==> config.mk <==
export PLATFORM = ihp-sg13g2
export DESIGN_NAME = rsa_west_feeder
export DESIGN_NICKNAME = d
export VERILOG_FILES = /design/src/rtl/rsa_west_feeder.sv
export SDC_FILE = /design/constraint.sdc
export NUM_CORES = 1
export LEC_CHECK = 0
export ABC_CLOCK_PERIOD_IN_PS = 1000
export BUFFER_PORTS_ARGS = -buffer_cell sg13g2_buf_1
export CAP_MARGIN = 20
export CORE_MARGIN = 25
export CORE_UTILIZATION = 45
export DETAILED_ROUTE_END_ITERATION = 10
export PLACE_DENSITY_LB_ADDON = 0.3
export SYNTH_ARGS = -nofsm -noshare
export SYNTH_HDL_FRONTEND = slang
export SYNTH_SLANG_ARGS = --single-unit
==> constraint.sdc <==
create_clock -name clk -period 1 [get_ports clk]
set_input_delay 0.2 -clock clk [delete_from_list [all_inputs] [get_ports clk]]
set_output_delay 0.2 -clock clk [all_outputs]
set_load 0.005 [all_outputs]
==> src/rtl/rsa_west_feeder.sv <==
// rsa_west_feeder: buffers X operand rows of N elements and streams them skewed into a systolic array's west edge
module rsa_west_feeder #(
  parameter int X      = 3,
  parameter int N      = 4,
  parameter int IN_LEN = 8
) (
  input  logic                clk,
  input  logic                sys_rst_n,
  input  logic [IN_LEN-1:0]   wr_data,
  input  logic [X:1]          wr_en,
  input  logic                start,
  output logic [X*IN_LEN-1:0] west_out,
  output logic [X:1]          west_val,
  output logic                load_full,
  output logic                busy,
  output logic                done
);
  localparam int PW   = $clog2(N + 1);
  localparam int AW   = N > 1 ? $clog2(N) : 1;
  localparam int TW   = $clog2(N + X);
  localparam int LAST = N + X - 2;
  typedef enum logic [1:0] {LOAD, STREAM, FIN} state_t;
  state_t              state_q, state_d;
  logic [TW-1:0]       t_q, t_d;
  logic [PW-1:0]       ptr_q [X];
  logic [IN_LEN-1:0]   mem_q [X][N];
  logic [X*IN_LEN-1:0] out_d;
  logic [X:1]          val_d, full, we;
  int                  k;
  always_comb begin
    for (int r = 0; r < X; r++) begin
      full[r+1] = ptr_q[r] == PW'(N);
      we[r+1]   = state_q == LOAD && wr_en[r+1] && !full[r+1];
    end
  end
  assign load_full = &full;
  assign busy      = state_q == STREAM;
  assign done      = state_q == FIN;
  always_ff @(posedge clk) begin
    state_q <= !sys_rst_n ? LOAD : state_d;
    t_q     <= !sys_rst_n ? '0 : t_d;
  end
  always_comb begin
    state_d = state_q == LOAD   ? (start && load_full ? STREAM : LOAD) :
              state_q == STREAM ? (t_q == TW'(LAST) ? FIN : STREAM) : LOAD;
    t_d     = state_q == STREAM && t_q != TW'(LAST) ? t_q + 1'b1 : '0;
  end
  // Outputs are computed from next state so row 1 element 0 shows right after the accepting edge.
  always_comb begin
    out_d = '0;
    val_d = '0;
    k     = 0;
    for (int r = 0; r < X; r++) begin
      k          = int'(t_d) - r;
      val_d[r+1] = state_d == STREAM && k >= 0 && k < N;
      out_d[r*IN_LEN +: IN_LEN] = val_d[r+1] ? mem_q[r][AW'(k)] : '0;
    end
  end
  always_ff @(posedge clk) begin
    west_out <= !sys_rst_n ? '0 : out_d;
    west_val <= !sys_rst_n ? '0 : val_d;
  end
  always_ff @(posedge clk) begin
    for (int r = 0; r < X; r++) begin
      if (!sys_rst_n || state_q == FIN) ptr_q[r] <= '0;
      else if (we[r+1]) ptr_q[r] <= ptr_q[r] + 1'b1;
    end
  end
  always_ff @(posedge clk) begin
    for (int r = 0; r < X; r++)
      if (we[r+1]) mem_q[r][ptr_q[r][AW-1:0]] <= wr_data;
  end
endmodule

* Word-level counts from Yosys, hierarchy flattened
Memories as Yosys holds them, arrays and structs flattened.
Index checks and enable logic that the tools add are counted.
** Storage, ports and cells
- Output and inout port bits :: 30
- RAM bits :: 105
- Logic and storage cells :: 110
- Register bits :: 32
- Input bits :: 14
- Memories :: 2
** Memory list
- mem_q :: words 3, bits a word 32, read ports 3, clocked after memory_dff 0, wr ports 3, RTL line 26 : logic [IN_LEN-1:0] mem_q [X][N];
- ptr_q :: words 3, bits a word 3, read ports 3, clocked after memory_dff 0, wr ports 3, RTL line 25 : logic [PW-1:0] ptr_q [X];
** Cells by class
- $lt $le $gt $ge :: 15
- Mux-type cells :: 37
- Eq/ne operators :: 8
- $add $sub $neg :: 6
- Reduce and logical (&&, ||, !) cells :: 27
- Bitwise operators :: 9
** Operators with widths (number)
- $mux W32 :: 3
- $mux W8 :: 9
- $bmux W8 S2 :: 3
- $demux W8 S2 :: 3
- $logic_and A1 B1 Y1 :: 17
- $add A3 B1 Y3 const B :: 4
- $eq A3 B3 Y1 const B :: 4
- $mux W1 :: 12
- $mux W3 :: 4
- $ge A2 B3 Y1 const B :: 3
- $ge A3 B3 Y1 const B :: 3
- $lt A3 B1 Y1 const B :: 3
- $not A2 Y3 :: 3
- $ge A4 B1 Y1 const B :: 2
- $lt A4 B4 Y1 const B :: 2
- $mux W2 :: 3
- $not A2 Y2 :: 3
- $reduce_and A2 Y1 :: 3
- $eq A2 B1 Y1 const B :: 2
- $logic_not A1 Y1 :: 4
- $sub A3 B1 Y4 const B :: 1
- $sub A3 B2 Y4 const B :: 1
- $ge A3 B1 Y1 const B :: 1
- $lt A3 B3 Y1 const B :: 1
- 6 further kinds :: 8

* Longest topological paths before layout
Gate-level depths: netlist of run 1.
- Depth in word-level cells :: 9
- Gate-level depth with buffers :: 8
- Gate-level depth less buffers :: 5

* Worst setup path before layout of run 1
No wires, ideal clock.
- Path type :: flip-flop to flip-flop
- Start point :: reg state_q[0]
- End point :: mem mem_q[0][40] in the netlist's numbering
- Arrival time :: 0.883 ns
- Path slack :: -0.006 ns
- Buffers on the path :: 2
- Clock period less this slack :: 1.006 ns
- Data required time :: 0.878 ns
- Stages on the path, launching flop included :: 7
- Setup time :: 0.122 ns
- Cells stage by stage :: dfrbpq_1 -> buf_8 -> nor2_2 -> and3_1 -> and2_2 -> buf_8 -> mux2_1
** RTL lines
- from (decl) :: RTL line 23 : state_t state_q, state_d;
- from (signal assigned) :: RTL line 40 : state_q <= !sys_rst_n ? LOAD : state_d;
- to (decl) :: RTL line 26

==> results.cfg, run 1 <==
[critical_path]
cp_max_fo = 2
critical-path-slowest-cell = dfrbpq_1
path_cells = nand2b_2 -> nor4_2 -> buf_1 -> and2_1 -> buf_2
cp_data_required_time_ns = 0.80
cp-start-kind = flop
critPathCaptureType = output port
critPathArrivalTime_ns = 1.01
critPathKind = flop to output port
critPathMaxStageDelay_ns = 0.17

[clocking]
clock_latency_ns = 0.37
cts_tree = built
cts.clk_slew.worst_paths_ns = 0.02
numCtsBuffers = 49
clockRootBuffer = buf_8
clk_path_buf_depth = 3
htreeDepth = 5
cts.sinks = 137

[logic_synthesis]
yosysWarnings = 2
ys_top_cells_by_count = dfrbpq_1 (137), mux2_1 (114), nand3_1 (27)
synth_largest_area_cell = dfrbpq_1
synth-seq-cells = 137
yosysTopAreaCellShare_pct = 56.7
ys_seq_area_share_pct = 56.7
synth_ff_type = dfrbpq_1
synth_area_per_cell_sq_um = 21.7
netlist_area_sq_um = 11800
synth-simple-area-share_pct = 13.7
synth-compound-area-share_pct = 5.47
synth_area_leaders = dfrbpq_1 (57%), mux2_1 (17%), buf_8 (2.2%), nand3_1 (2.1%), or4_1 (2.0%)
synthXorXnorAreaFrac_pct = 0.490
synth_mux_area_share_pct = 17.5
synth_comb_area_leader = multiplexers
synth_cells = 545
yosysMostFrequentCell = dfrbpq_1
synth_cell_types = 34

[timing]
period_needed_ns = 1.21
fin_ws_ns = -0.214
hold_viol_final = 0
report.final.slew_viol_count = 0
skew_ns = 0.0125
fmax_ghz = 0.824
rsz0062_at_grt = true
drv_fanout = 1
setup_tns_ns = -10.56
min_period_over_period_pct = 121
whs_ns = 0.106
relSlewSlack_pct = 89.6
finalSetupViolCount = 121
tightestPinTransition_ns = 0.261

[detailed_routing]
drt_first_iter_violations = 191
via_count = 4790
wl_per_cell_um = 26.6
drc = 0
avgViaCountPerCell = 5.60
firstDrtPassIters = 4
drt-total-wl_um = 22800
antenna_left = 0

[power]
combinationalPowerShare_pct = 7.7
seqPwrFrac_pct = 53.0
p_total_w = 0.0171
p_switching_w = 0.00288
power.share.switching_pct = 16.8
clockPowerShare_pct = 39.3
p_leak_nw = 743
intPower_w = 0.0143
powerDensity_nw_per_um2 = 1070
irDropWorstVdd_uv = 15800

[finish]
drive_gt1_share_pct = 20.4
fill_cells = 1208
multiInputGateArea_sq_um = 4650
layout.nets = 862
area_growth_pct = 34.7
diodes = 0
regArea_sq_um = 6720

[global_routing]
grt_overflow = 0
antenna_found_initial = 0
grt_max_degree = 17
grt_pass1_vias = 5099
grt_pass1_wl_um = 35600
track_usage_pct = 6.86

[floorplan]
coreArea_sq_um = 25700
rows = 42
die_x_um = 212
num_tap_cells = 0
initial_utilization_pct = 46.1
ios = 44
dieArea_sq_um = 45000
die_h_um = 212

[place]
place_congestion = 0.485
dpl.hpwl_um = 16300
port_buffers = 43

[outcome]
violations = fanout limit, setup timing
outcome = finished, violations left

[hold_path]
hp-class = primary input to flop

[flow_run]
cap_violations = 0
-- final timing paths --
| path | startpoint | to | slack [ns] | depth (start not counted) |
|---|---|---|---|---|
| max reg2reg | state_q[1] | mem_q[0][20] | -0.15 | 8 |
| min reg2reg | mem_q[0][89] | mem_q[0][89] | 0.31 | 1 |
| min | wr_data[7] | mem_q[0][95] | 0.11 | 2 |
| max | ptr_q[0][1] | load_full | -0.21 | 5 |
-- cells by family (layout without fill, tap and decap cells) --
family                    Yosys count  in the layout
and+or+nand+nor                   160            160
other                               1            137
AOI/OAI and AO/OA                  63             63
DFF                               137            137
muxes                             114            114
xor gates and xnor gates            4              4
buffers and inverters              66            240
-- state kept, by name, indices dropped and copies added (netlist names) --
register  flops
ptr_q         9
mem_q        96
t_q           3
west_val      3
west_out     24
state_q       2
-- critical path: cells and delay by family, from the launching register on --
family                 cells  cell delay [ns]
AND/OR/NAND/NOR            3             0.29
flip-flops                 1             0.17
buffers and inverters      2             0.17
-- layer usage --
| layer | wire [um] | GRT usage (%) | vias to the layer above |
|---|---|---|---|
| Metal5 | 3 | 0 | - |
| Metal3 | 9760 | 10.7 | 97 |
| Metal1 | - | - | 2507 |
| Metal2 | 12400 | 17.3 | 2184 |
| Metal4 | 592 | 0.156 | 2 |
-- area by class of cell --
class,count,area share (%)
clock buffers,49,9.43
clock inverters,9,0.307
inverters,14,0.580
multi-input cells,341,29.2
flip-flops and latches,137,42.1
tie cells,137,6.23
repair buffers,168,12.2
-- per-stage QoR --
stage | area (sq um) | setup WS, ns | instances | util (%)
after CTS | 15800 | -0.280 | 850 | 61.5
after detailed placement | 13500 | -0.169 | 764 | 52.7
after global routing | 16000 | -0.304 | 855 | 62.1
after floorplan | 12800 | -0.00565 | 681 | -
final | 16000 | -0.214 | 855 | 62.1
after global placement | 13500 | -0.0902 | 764 | 52.7
-- power by group through the flow --
stage / clock network (W) / registers, W / logic [W]
after floorplan: 0 / 0.00898 / 0.00104
after global placement: 0 / 0.00911 / 0.00121
after detailed placement: 0 / 0.00913 / 0.00126
after CTS: 0.00680 / 0.00908 / 0.00130
after global routing: 0.00709 / 0.00915 / 0.00145
final: 0.00674 / 0.00908 / 0.00133
-- what timing repair did --
item,in CTS,in global routing
endpoints found under the setup margin,76,133
gates resized for setup,71,37
pin swaps,58,32
hold buffers,0,0
setup buffers,28,15
-- cell usage in the layout, fill, tap and decap left out, types with 19 or more instances in the layout --
master    netlist  final
buf_8          11     65
buf_1          16    105
mux2_1        114    114
inv_1          14     20
dfrbpq_1      137    134
nand3_1        27     27
o21ai_1        21     21
nor2_1         25     21
buf_2          16     21
tiehi           1    137
nand2_1        22     22
buf_16          0     19
No activity file was read; power rests on OpenSTA's default activity.
==> run 2: changes to the inputs <==
--- a/config.mk
+++ b/config.mk
@@ -12,6 +12,7 @@
 export CORE_UTILIZATION = 45
 export DETAILED_ROUTE_END_ITERATION = 10
 export PLACE_DENSITY_LB_ADDON = 0.3
+export RECOVER_POWER = 100
 export SYNTH_ARGS = -nofsm -noshare
 export SYNTH_HDL_FRONTEND = slang
 export SYNTH_SLANG_ARGS = --single-unit
==> run 2 against run 1 <==
The flow still finishes with violations (fanout limit, setup timing). Combinational power barely moved. Critical endpoint unchanged. Non-clock buffer count did not move. Clock skew barely moved. Largest cell class unchanged. Final area fell by 0.20%. Setup slack barely moved. Flip-flop and latch count did not move. Via count fell by 0.29%. Core utilization fell by 0.13 points.
==> results.cfg, run 2 (synthesis gave the netlist of run 1 again) <==
[clocking]
cts.clk_slew.worst_paths_ns = 0.02
clock_latency_ns = 0.37
clk_path_buf_depth = 3
htreeDepth = 5
cts_tree = built
numCtsBuffers = 49
cts.sinks = 137
clockRootBuffer = buf_8
cts-hold-fix-buffers = 0

[timing]
fmax_ghz = 0.824
skew_ns = 0.0125
rsz0062_at_grt = true
setup_tns_ns = -13.96
drv_fanout = 1
tightestPinTransition_ns = 0.261
hold_viol_final = 0
report.final.slew_viol_count = 0
min_period_over_period_pct = 121
period_needed_ns = 1.21
relSlewSlack_pct = 89.6
finalSetupViolCount = 126
fin_ws_ns = -0.214

[power]
intPower_w = 0.0143
irDropWorstVdd_uv = 15800
seqPwrFrac_pct = 53.0
p_leak_nw = 743
combinationalPowerShare_pct = 7.7
p_total_w = 0.0171
powerDensity_nw_per_um2 = 1080
p_switching_w = 0.00289
power.share.switching_pct = 16.8
clockPowerShare_pct = 39.3

[floorplan]
rows = 42
initial_utilization_pct = 46.1
ios = 44
num_tap_cells = 0
dieArea_sq_um = 45000
die_x_um = 212
die_h_um = 212
coreArea_sq_um = 25700

[outcome]
outcome = finished, violations left
violations = fanout limit, setup timing

[critical_path]
cp_data_required_time_ns = 0.80
cp_max_fo = 2
critPathCaptureType = output port
cp-start-kind = flop
critPathArrivalTime_ns = 1.01
critPathKind = flop to output port

[detailed_routing]
avgViaCountPerCell = 5.59
drc = 0
drt-total-wl_um = 22800
wl_per_cell_um = 26.6
antenna_left = 0
via_count = 4776
drt_first_iter_violations = 230
firstDrtPassIters = 4

[finish]
final_cell_mix = dfrbpq_1 (137), tiehi (137), mux2_1 (114)
multiInputGateArea_sq_um = 4650
drive_gt1_share_pct = 19.8
diodes = 0
regArea_sq_um = 6710
fill_cells = 1216
final_cells = 855
layout.nets = 862
largest_register_ffs = 96
area_growth_pct = 34.5
utilization_pct = 62.0

[place]
port_buffers = 43
dpl.hpwl_um = 16300
place_inst = 764
dp_slack_ns = -0.169
place_congestion = 0.485

[global_routing]
grt_max_degree = 17
grt_pass1_wl_um = 35600
track_usage_pct = 6.86
grt_pass1_vias = 5099
grt_overflow = 0
antenna_found_initial = 0

[flow_run]
cap_violations = 0

[hold_path]
hp-class = primary input to flop
run 2: power groups by stage:
| stage | logic (W) | clock network [W] | registers (W) |
|---|---|---|---|
| after floorplan | 0.00104 | 0 | 0.00898 |
| after global placement | 0.00121 | 0 | 0.00911 |
| after detailed placement | 0.00126 | 0 | 0.00913 |
| after CTS | 0.00130 | 0.00680 | 0.00908 |
| after global routing | 0.00145 | 0.00709 | 0.00915 |
| final | 0.00132 | 0.00674 | 0.00908 |
run 2: repair_timing:
action | in CTS | in global routing
setup buffers | 28 | 15
endpoints found under the setup margin | 76 | 133
resized for setup | 71 | 37
cloned | 0 | 0
pin swaps | 58 | 32
run 2: worst paths after layout:
path          startpoint            to  slack, ns  depth (start not counted)
min           wr_data[7]  mem_q[0][95]       0.10                          2
min reg2reg  mem_q[0][4]   mem_q[0][4]       0.31                          1
max          ptr_q[0][1]     load_full      -0.21                          5
max reg2reg   state_q[1]   mem_q[0][7]      -0.17                          7
run 2: area by class of cell:
type	count	share of cell area (%)
Clock inverter	9	0.308
Timing Repair Buffer	168	12.0
Inverter	14	0.581
Tie cell	137	6.25
Clock buffer	49	9.45
Sequential cell	137	42.2
Multi-Input combinational cell	341	29.2
run 2: layer usage:
| metal | global-route usage [%] | wire length [um] | vias to the layer above |
|---|---|---|---|
| Metal1 | - | - | 2504 |
| Metal2 | 17.3 | 12400 | 2169 |
| Metal3 | 10.7 | 9750 | 101 |
| Metal4 | 0.156 | 614 | 2 |
| Metal5 | 0 | 4 | - |
run 2: metrics by stage:
stage | cell area, sq um | hold slack (ns)
6_report | 15900 | 0.105
5_1_grt | 15900 | 0.112
4_1_cts | 15800 | 0.0924
3_5_place_dp | 13500 | 0.309
3_3_place_gp | 13500 | 0.308
2_1_floorplan | 12800 | 0.287
run 2: critical path, cell delays in order (launching register included):
cell	delay, ns
dfrbpq_1	0.17
nand2b_2	0.11
nor4_2	0.10
buf_1	0.09
and2_1	0.08
buf_2	0.08
==> run 3: changes to the inputs <==
--- a/config.mk
+++ b/config.mk
@@ -8,7 +8,7 @@
 export ABC_CLOCK_PERIOD_IN_PS = 1000
 export BUFFER_PORTS_ARGS = -buffer_cell sg13g2_buf_1
 export CAP_MARGIN = 20
-export CORE_MARGIN = 25
+export CORE_MARGIN = 30
 export CORE_UTILIZATION = 45
 export DETAILED_ROUTE_END_ITERATION = 10
 export PLACE_DENSITY_LB_ADDON = 0.3
==> run 3 against run 2 <==
The flow still finishes with violations (fanout limit, setup timing). Critical path depth is 1 higher. Count of clock-buffer cells in the layout unchanged. Setup slack lost 0.092 ns. Largest power group unchanged. Highest routed layer is now Metal4.
==> results.cfg, run 3 (synthesis gave the netlist of run 1 again) <==
[outcome]
outcome = finished, violations left
violations = fanout limit, setup timing

[timing]
finalSetupViolCount = 81
period_needed_ns = 1.31
drv_fanout = 1
fmax_ghz = 0.766
relSlewSlack_pct = 90.7
fin_ws_ns = -0.306
min_period_over_period_pct = 131
report.final.slew_viol_count = 0
skew_ns = 0.0244
setup_tns_ns = -4.22
rsz0062_at_grt = true
tightestPinTransition_ns = 0.232
hold_viol_final = 0

[detailed_routing]
drt_first_iter_violations = 175
drc = 0
routed-wl-metal4_um = 593
metal2_length_um = 12500
wl_per_cell_um = 26.7
via_count = 4695
metal3_length_um = 9820
drt-total-wl_um = 22900
top_layer = Metal4
firstDrtPassIters = 4
antenna_left = 0
avgViaCountPerCell = 5.48

[power]
irDropWorstVdd_uv = 17100
powerDensity_nw_per_um2 = 1090
p_leak_nw = 741

[finish]
fill_cells = 1240
largest_register_ffs = 96
diodes = 0
layout.nets = 864
area_growth_pct = 33.2
final_cell_mix = tiehi (137), dfrbpq_1 (135), mux2_1 (114)
finalInstanceArea_sq_um = 15800
drive_gt1_share_pct = 19.4
layout_commonest_cell = tiehi

[global_routing]
grt_overflow = 0
antenna_found_initial = 0
grt_pass1_wl_um = 34800
grt_pass1_vias = 5083
track_usage_pct = 6.28
grt_max_degree = 17

[place]
dpl.hpwl_um = 15900
placed_area_sq_um = 13500
dp_slack_ns = -0.161
port_buffers = 43
place_congestion = 0.484

[critical_path]
critical-path-slowest-cell = dfrbpq_1
critPathKind = flop to output port
critPathCaptureType = output port
cp_data_required_time_ns = 0.80
critPathMaxStageDelay_ns = 0.17
path_cells = nand2b_2 -> buf_2 -> nor4_2 -> buf_1 -> and2_1 -> buf_2
cp_max_fo = 2
crit_top_cell = buf_2
critPathArrivalTime_ns = 1.11
cp-start-kind = flop

[floorplan]
ios = 44
dieArea_sq_um = 49400
die_x_um = 222
rows = 42
die_h_um = 222
initial_utilization_pct = 46.1
num_tap_cells = 0
coreArea_sq_um = 25700

[clocking]
clock_latency_ns = 0.38
numCtsBuffers = 49
cts_tree = built
clockRootBuffer = buf_8
cts.sinks = 137
htreeDepth = 5
cts.clk_slew.worst_paths_ns = 0.03
clk_path_buf_depth = 3

[hold_path]
hp-class = primary input to flop

[flow_run]
cap_violations = 0
==> run 3: cell count changes in the layout (fill, tap and decap cells not counted), sizes merged <==
cell,change
buf,+2
==> run 3: metal layers <==
metal	up-vias	track usage [%]
Metal1	2507	-
Metal2	2102	15.5
Metal3	86	9.92
Metal4	0	0.329
Metal5	-	0
==> run 3: power breakdown <==
group          switching, W  total, W  internal [W]
sequential         0.000359   0.00907       0.00871
combinational      0.000537   0.00133      0.000797
clock               0.00202   0.00679       0.00477
==> run 3: worst max-delay path: cells and delay by family, from the launching register on <==
kind	cells	cell delay, ns
simple gates	3	0.29
buf+inv	3	0.27
flops	1	0.17
==> run 3: final timing paths <==
check,from,endpoint,slack [ns],cells after the start
setup reg to reg,ptr_q[0][1],ptr_q[0][0],-0.23,13
hold / removal,wr_data[7],mem_q[0][79],0.09,2
hold reg to reg,mem_q[0][20],mem_q[0][20],0.31,1
setup / recovery,ptr_q[0][1],load_full,-0.31,6
==> run 3: area by class of cell <==
class	instances	area (sq um)	share of cell area, %
clock buffers	49	1500	9.54
clock inverters	9	49.0	0.311
inverters	14	88.9	0.564
multi-input cells	341	4630	29.4
flip-flops and latches	137	6720	42.6
tie cells	137	994	6.31
repair buffers	170	1790	11.3
==> run 3: repair_timing <==
action,4_1_cts,5_1_grt
hold buffers,0,0
setup endpoints to repair,101,124
endpoints found under the hold margin,0,0
pin swaps,29,17
setup buffers,41,14
resized for setup,57,40
==> run 3: per-stage QoR <==
| stage | util, % | instances | power [W] | hold WS, ns |
|---|---|---|---|---|
| 3_3_place_gp | 52.5 | 763 | 0.0103 | 0.308 |
| 3_5_place_dp | 52.5 | 763 | 0.0104 | 0.310 |
| 2_1_floorplan | - | 681 | 0.0100 | 0.287 |
| 5_1_grt | 61.4 | 857 | 0.0177 | 0.0886 |
| 6_report | 61.4 | 857 | 0.0172 | 0.0874 |
| 4_1_cts | 60.9 | 853 | 0.0172 | 0.0780 |
